==> src/rtl/change_dispenser.sv <==
// change_dispenser: pays a cents amount out of the coin hopper as one eject
// pulse per coin, largest coin first, limited by per-coin inventory counters.
// Each coin is confirmed by hopper_ack; a missing ack ends the payout with fault.
module change_dispenser #(
  parameter int PULSE_CYC = 10,
  parameter int GAP_CYC   = 5,
  parameter int ACK_TO    = 50,
  parameter int INV_W     = 6
) (
  input  logic             clk,
  input  logic             rst,
  input  logic             start,
  input  logic [7:0]       amount,
  input  logic             inv_load,
  input  logic [INV_W-1:0] inv_d,
  input  logic [INV_W-1:0] inv_q,
  input  logic [INV_W-1:0] inv_i,
  input  logic [INV_W-1:0] inv_n,
  input  logic             hopper_ack,
  output logic             D_o,
  output logic             Q_o,
  output logic             I_o,
  output logic             N_o,
  output logic             busy,
  output logic             done,
  output logic             fault,
  output logic [7:0]       short_amt
);

  typedef enum logic [2:0] {IDLE, SELECT, PULSE, WAIT_ACK, GAP, DONE} state_t;
  typedef enum logic [1:0] {COIN_D, COIN_Q, COIN_I, COIN_N} coin_t;

  localparam logic [7:0]       PULSE_LAST = 8'(PULSE_CYC - 1);
  localparam logic [7:0]       GAP_LAST   = 8'(GAP_CYC - 1);
  localparam logic [7:0]       ACK_LAST   = 8'(ACK_TO - 1);
  localparam logic [INV_W-1:0] INV_ONE    = INV_W'(1);

  state_t           state;
  state_t           next_state;
  coin_t            coin;
  coin_t            pick;
  coin_t            line_coin;
  logic             pick_ok;
  logic [7:0]       rem;
  logic [7:0]       coin_val;
  logic [7:0]       cyc;
  logic [INV_W-1:0] cnt_d;
  logic [INV_W-1:0] cnt_q;
  logic [INV_W-1:0] cnt_i;
  logic [INV_W-1:0] cnt_n;

  // Greedy choice: first coin that still fits in rem and is in stock.
  always_comb begin
    pick    = COIN_N;
    pick_ok = 1'b1;
    if (rem >= 8'd100 && cnt_d != '0)      pick = COIN_D;
    else if (rem >= 8'd25 && cnt_q != '0)  pick = COIN_Q;
    else if (rem >= 8'd10 && cnt_i != '0)  pick = COIN_I;
    else if (rem >= 8'd5 && cnt_n != '0)   pick = COIN_N;
    else                                   pick_ok = 1'b0;
  end

  // Value in cents of the latched coin, used when its ack arrives.
  always_comb begin
    coin_val = 8'd5;
    case (coin)
      COIN_D:  coin_val = 8'd100;
      COIN_Q:  coin_val = 8'd25;
      COIN_I:  coin_val = 8'd10;
      default: coin_val = 8'd5;
    endcase
  end

  // The coin driving the eject line next cycle: fresh pick on entry to PULSE.
  assign line_coin = (state == SELECT) ? pick : coin;

  // State register.
  always_ff @(posedge clk or negedge rst) begin
    if (!rst) state <= IDLE;
    else      state <= next_state;
  end

  // Next-state logic; rem==0 yields no pick, so it falls through to DONE too.
  always_comb begin
    next_state = state;
    case (state)
      IDLE:     if (start) next_state = SELECT;
      SELECT:   next_state = pick_ok ? PULSE : DONE;
      PULSE:    if (cyc == PULSE_LAST) next_state = WAIT_ACK;
      WAIT_ACK: begin
        if (hopper_ack)            next_state = GAP;
        else if (cyc == ACK_LAST)  next_state = DONE;
      end
      GAP:      if (cyc == GAP_LAST) next_state = SELECT;
      DONE:     next_state = IDLE;
      default:  next_state = IDLE;
    endcase
  end

  // Datapath and registered outputs, all derived from the upcoming state.
  always_ff @(posedge clk or negedge rst) begin
    if (!rst) begin
      coin      <= COIN_N;
      rem       <= '0;
      cyc       <= '0;
      cnt_d     <= '0;
      cnt_q     <= '0;
      cnt_i     <= '0;
      cnt_n     <= '0;
      D_o       <= 1'b0;
      Q_o       <= 1'b0;
      I_o       <= 1'b0;
      N_o       <= 1'b0;
      busy      <= 1'b0;
      done      <= 1'b0;
      fault     <= 1'b0;
      short_amt <= '0;
    end else begin
      cyc  <= (next_state != state || state == IDLE) ? 8'd0 : cyc + 8'd1;
      busy <= (next_state != IDLE);
      done <= (next_state == DONE);
      D_o  <= (next_state == PULSE) && (line_coin == COIN_D);
      Q_o  <= (next_state == PULSE) && (line_coin == COIN_Q);
      I_o  <= (next_state == PULSE) && (line_coin == COIN_I);
      N_o  <= (next_state == PULSE) && (line_coin == COIN_N);

      if (state == IDLE) begin
        if (start) begin
          rem       <= amount - (amount % 8'd5);
          fault     <= 1'b0;
          short_amt <= '0;
        end
        if (inv_load) begin
          cnt_d <= inv_d;
          cnt_q <= inv_q;
          cnt_i <= inv_i;
          cnt_n <= inv_n;
        end
      end

      if (state == SELECT && pick_ok) coin <= pick;

      if (state == WAIT_ACK) begin
        if (hopper_ack) begin
          rem <= rem - coin_val;
          case (coin)
            COIN_D:  cnt_d <= cnt_d - INV_ONE;
            COIN_Q:  cnt_q <= cnt_q - INV_ONE;
            COIN_I:  cnt_i <= cnt_i - INV_ONE;
            default: cnt_n <= cnt_n - INV_ONE;
          endcase
        end else if (cyc == ACK_LAST) begin
          fault <= 1'b1;
        end
      end

      if (next_state == DONE) short_amt <= rem;
    end
  end

endmodule

==> config.mk <==
export PLATFORM = ihp-sg13g2
export DESIGN_NAME = change_dispenser
export DESIGN_NICKNAME = d
export VERILOG_FILES = /design/src/rtl/change_dispenser.sv
export SDC_FILE = /design/constraint.sdc
export NUM_CORES = 1
export LEC_CHECK = 0
export ABC_CLOCK_PERIOD_IN_PS = 2960
export BUFFER_PORTS_ARGS = -buffer_cell sg13g2_buf_2
export CELL_PAD_IN_SITES_DETAIL_PLACEMENT = 1
export CELL_PAD_IN_SITES_GLOBAL_PLACEMENT = 1
export CORE_AREA = 18 18 117 218
export CTS_CLUSTER_DIAMETER = 200
export DETAILED_ROUTE_END_ITERATION = 10
export DIE_AREA = 0 0 135 236
export PLACE_DENSITY = 0.81
export SYNTH_ARGS = -nofsm -noshare
export SYNTH_HDL_FRONTEND = slang
export SYNTH_SLANG_ARGS = --single-unit
==> constraint.sdc <==
create_clock -name clk -period 2.96 [get_ports clk]
set_clock_uncertainty 0.15 [all_clocks]
set_input_delay 0.444 -clock clk [delete_from_list [all_inputs] [get_ports clk]]
set_output_delay 0.444 -clock clk [all_outputs]
set_load 0.005 [all_outputs]
* Yosys cells after proc, flatten, opt, wreduce, memory -nomap -nowiden
Cells that the tools add are included.
Storage, ports and cells: flip-flop bits (word level) 60, input port bits 37, output and inout port bits 15, word-level logic and storage cells 114
Operators by class: add/subtract/negate cells 7, divide/modulo/power cells 1, magnitude comparators 4, equal/unequal tests 15, mux-type cells 49, reductions and logical operators 22
Operators by type and width (count):
- 2-to-1 mux 6 bit | 20
- 2-to-1 mux 8 bit | 8
- nonzero test 6 bit | 4
- subtractor 6 x 1 -> 6 bit, second input constant | 4
- case mux 7 bit (3 select lines) | 1
- 2-to-1 mux 3 bit | 6
- subtractor 8 bit | 2
- case mux 3 bit (5 select lines) | 1
- 2-to-1 mux 1 bit | 10
- equality test 3 x 2 -> 1 bit, second input constant | 3
- logical AND 1 bit | 9
- adder 8 x 1 -> 8 bit, second input constant | 1
- equality test 8 x 3 -> 1 bit, second input constant | 1
- equality test 8 x 4 -> 1 bit, second input constant | 1
- equality test 8 x 6 -> 1 bit, second input constant | 1
- >= comparator 8 x 3 -> 1 bit, second input constant | 1
- >= comparator 8 x 4 -> 1 bit, second input constant | 1
- >= comparator 8 x 5 -> 1 bit, second input constant | 1
- >= comparator 8 x 7 -> 1 bit, second input constant | 1
- modulo 8 x 3 -> 8 bit, second input constant | 1
- equality test 2 bit, second input constant | 3
- equality test 3 bit, second input constant | 2
- 2-to-1 mux 2 bit | 3
- equality test 2 x 1 -> 1 bit, second input constant | 2
- 9 further kinds | 11

* Logic depth before layout (Yosys ltp)
word-level depth 11, mapped depth 11, gate-level depth less buffers 8

* Worst setup path before layout
No wires, ideal clock.
path kind input to register, start point input port amount[4], end point register rem[4], library setup time 138 ps, data arrival time 1595 ps, required time 2672 ps, setup slack 1077 ps, stages 10, buffers on the path 2, cell sequence buf_16 nand2b_2 mux2_1 a21o_1 a22oi_1 nand2_2 a221oi_1 buf_4 mux2_1 a221oi_1
Between the ends: cells in the longest elaborated chain, start to end 6
Ends and longest elaborated chain:
- from (decl) | line 13 | input logic [7:0] amount,
- modulo 8 x 3 -> 8 bit | line 129 | rem <= amount - (amount % 8'd5);
- subtractor 8 bit (*) | line 129
- 2-to-1 mux 8 bit (*) | line 128 | if (start) begin
- 2-to-1 mux 8 bit (*) | line 127 | if (state == IDLE) begin
- 2-to-1 mux 8 bit | line 144 | if (hopper_ack) begin
- 2-to-1 mux 8 bit (*) | line 143 | if (state == WAIT_ACK) begin
- to (signal assigned) | line 129
- to (signal assigned) | line 145 | rem <= rem - coin_val;
- to (decl) | line 44 | logic [7:0] rem;
Mark *: on every way between the ends. The rest lies on a longest branch, timed or not. A chain may end at the register's enable or synchronous reset.

* Worst setup path after layout
start point input port amount[3], end point register rem[4]
Same word-level chain as after synthesis.

==> reports/results.txt <==
Hold Fails Final Rpt: 0
Hold depth: 2
Most common cell after layout, fill and taps aside: nor2_1
Resize count post-CTS: 0
Max Slew Vio Count: 0
Worst-path fanout max: 8
Core area: 19300 sq um
Routed wire length: 17100 microns
Worst setup EP type: flip-flop
DRT antenna net count: 0
Worst slew margin: 0.766
Max-fanout violation count: 1
Crit path launch type: input port
Syn Nets: 581
DR vias: 4043
Sequential-to-total area share from yosys stat: 0.383
Status: complete, but fails checks
RD Place Congestion: 0.476
Worst vdd ir: 0.00460 V
Die footprint: 31900 sq um
Tapcells: 0
FMAX: 0.441 GHz
Hold_buf cts: 0
Setup_tns: 0 ns
Post-Syn Instances: 544
Non-filler cells, final: 610
Chip Height: 236 microns
Complex-gate fraction of the synthesized area: 0.183
# nets final: 645
Xor and xnor fraction of the mapped netlist area: 0.0341
Reg2reg path depth: 11
Failing checks: max-fanout violations
CP startpoint: amount[3]
Hold WC Path Type: flip-flop to flip-flop
CP Class: input port to flip-flop
Largest cells by area after synthesis: dfrbpq_1 38%, o21ai_1 7.6%, nor2_1 6.5%
Cell taking the most area after synthesis: dfrbpq_1
Post-layout min period: 2.27 ns
IO Port Bufs: 51
Slowest Stage Delay on Critical Path: 0.52 ns
Largest family of logic cells by synthesized area: simple AND/OR/NAND/NOR gates
Critical Path RT: 2.96 ns
FF-to-FF Start: rem[1]
DR iter-0 viols: 235
CTS tree: built
Worst Path Arrival: 2.27 ns
Post-Place Cells: 589
Setup Buffers After CTS: 0
Antenna violations before repair: 0
Worst path slowest cell: a221oi_1
Syn avg cell area: 14.1 sq um
Final period utilization: 0.766
Dpl hpwl: 13700 microns
Fin area: 8580 sq um
Top cell by count, worst path: a221oi_1
Die width: 135 microns
Number of CTS-inserted buffers: 17
Worst-Margin Slew: 0.587 ns
Worst path bufs/invs: 2
DP Area: 7810 sq um
Std-Cell Rows: 52
Final worst setup slack: 0.691 ns
Clock sink count: 60
Gr ovfl total: 0
CP endpoint: rem[4]
Netlist Area Pre-Place: 7670 sq um
R2R Setup Slk: 0.90 ns
YS warnings: 1
Filler instances: 1409
First-pass GRT wire length: 27200 microns
First-pass DRT Iterations: 5
Clock Pin Slew Worst Setup and Hold Paths: 0.03 ns
Worst path depth: 10
Simple-gate area share of the yosys netlist: 0.281
Max cap viols: 0
Largest net degree at the start of global routing: 17
Routed vias/inst: 6.63
Share of cells above drive strength 1: 0.139
Global Route Usage Sum: 0.0766
Layout Utilization: 0.444
Synth cell types: 37
Commonest cells after routing, fill and taps aside: 69 x nor2_1, 64 x o21ai_1, 60 x dfrbpq_1
PwrDens: 474 nW/um^2
DR WL/cell: 28.1 microns
Final setup viols: 0
Synth top area share: 0.383
Mux cell area share after synthesis: 0.0166
CP cell instances: buf_2, buf_1, or2_1, nor2_1, a21o_1, o21ai_1, nand2_2, a221oi_1, mux2_1, a221oi_1
RR Endpoint: short_amt[0]
#FFs+latches synth: 60
Antenna diode count: 0
H-tree Lvls: 4
Area grow syn2layout: 11.9%
IO Pins: 52
Vias in the first global route: 4139
Leakage power: 0.656 uW
Max Root-Sink Buffers: 2
DRC viols: 0
Root buf cell: buf_8
Initial Utilization: 0.396
Delay-heaviest family, CP: compound AO/OA/AOI/OAI gates
Worst skew pair latency: 0.29 ns
Worst slack at placement: 0.391 ns
RSZ-0062 raised after global routing: false
==> where the power goes <==
group	total (uW)	switching, uW	internal (uW)
combinational	1180	709	469
sequential	1770	213	1560
clock	1120	307	811
==> Yosys cell counts (all sizes together) <==
master	instances
a21o	9
a21oi	33
a221oi	17
a22oi	14
and2	7
and3	4
and4	1
buf	41
dfrbpq	60
inv	38
mux2	7
nand2	48
nand2b	18
nand3	27
nand3b	3
nand4	6
nor2	71
nor2b	19
nor3	21
nor4	8
o21ai	64
or2	6
or3	3
or4	1
xnor2	13
xor2	5
==> how the worst min path moves through the flow <==
stage / startpoint / to / slack, ns
floorplan: cnt_q[5] / cnt_q[5] / 0.12
finish: short_amt[3] / short_amt[3] / 0.14
global route: inv_d[1] / cnt_d[1] / 0.16
global placement: short_amt[3] / short_amt[3] / 0.13
CTS: short_amt[3] / short_amt[3] / 0.14
detailed placement: short_amt[3] / short_amt[3] / 0.13
==> layer usage <==
metal,wire [microns],vias up,track usage
Metal1,-,2031,-
Metal2,10500,1884,0.228
Metal4,983,0,0.00319
Metal3,5680,128,0.0905
Metal5,0,-,0
==> flip-flops by register name, summed over array words and instances, names as in the netlist, 2 cells and up <==
| signal | count |
|---|---|
| cyc | 8 |
| rem | 8 |
| short_amt | 8 |
| cnt_d | 6 |
| cnt_i | 6 |
| cnt_n | 6 |
| cnt_q | 6 |
| state | 3 |
| coin | 2 |
==> worst reg2reg max path, stage delays in order (launching register included) <==
cell and delay [ns]:
dfrbpq_1 0.23, buf_1 0.15, o21ai_1 0.14, a21oi_1 0.10, o21ai_1 0.07, a22oi_1 0.23
nor3_2 0.15, a21oi_2 0.13, buf_1 0.20, buf_1 0.20, nand3_1 0.11, o21ai_1 0.06
==> cell families (layout without fill, tap and decap cells) <==
group           Yosys count  after routing
simple gates            243            243
compound gates          137            137
buf+inv                  79            145
flops                    60             60
xor+xnor                 18             18
mux                       7              7
==> layout make-up <==
type                    instances  area (sq um)  share of cell area
repair buffers                 86           717              0.0835
flip-flops and latches         60          2940               0.342
multi-input cells             405          3950               0.460
clock inverters                 4          21.8             0.00254
inverters                      38           209              0.0243
clock buffers                  17           749              0.0873
==> per-stage QoR <==
step	hold WS, ns	total power, uW
after floorplan	0.118	2610
after global placement	0.130	2870
after detailed placement	0.132	2940
after CTS	0.139	4080
after global routing	0.164	4300
final	0.140	4070
Power figures use the tool's default switching activity.
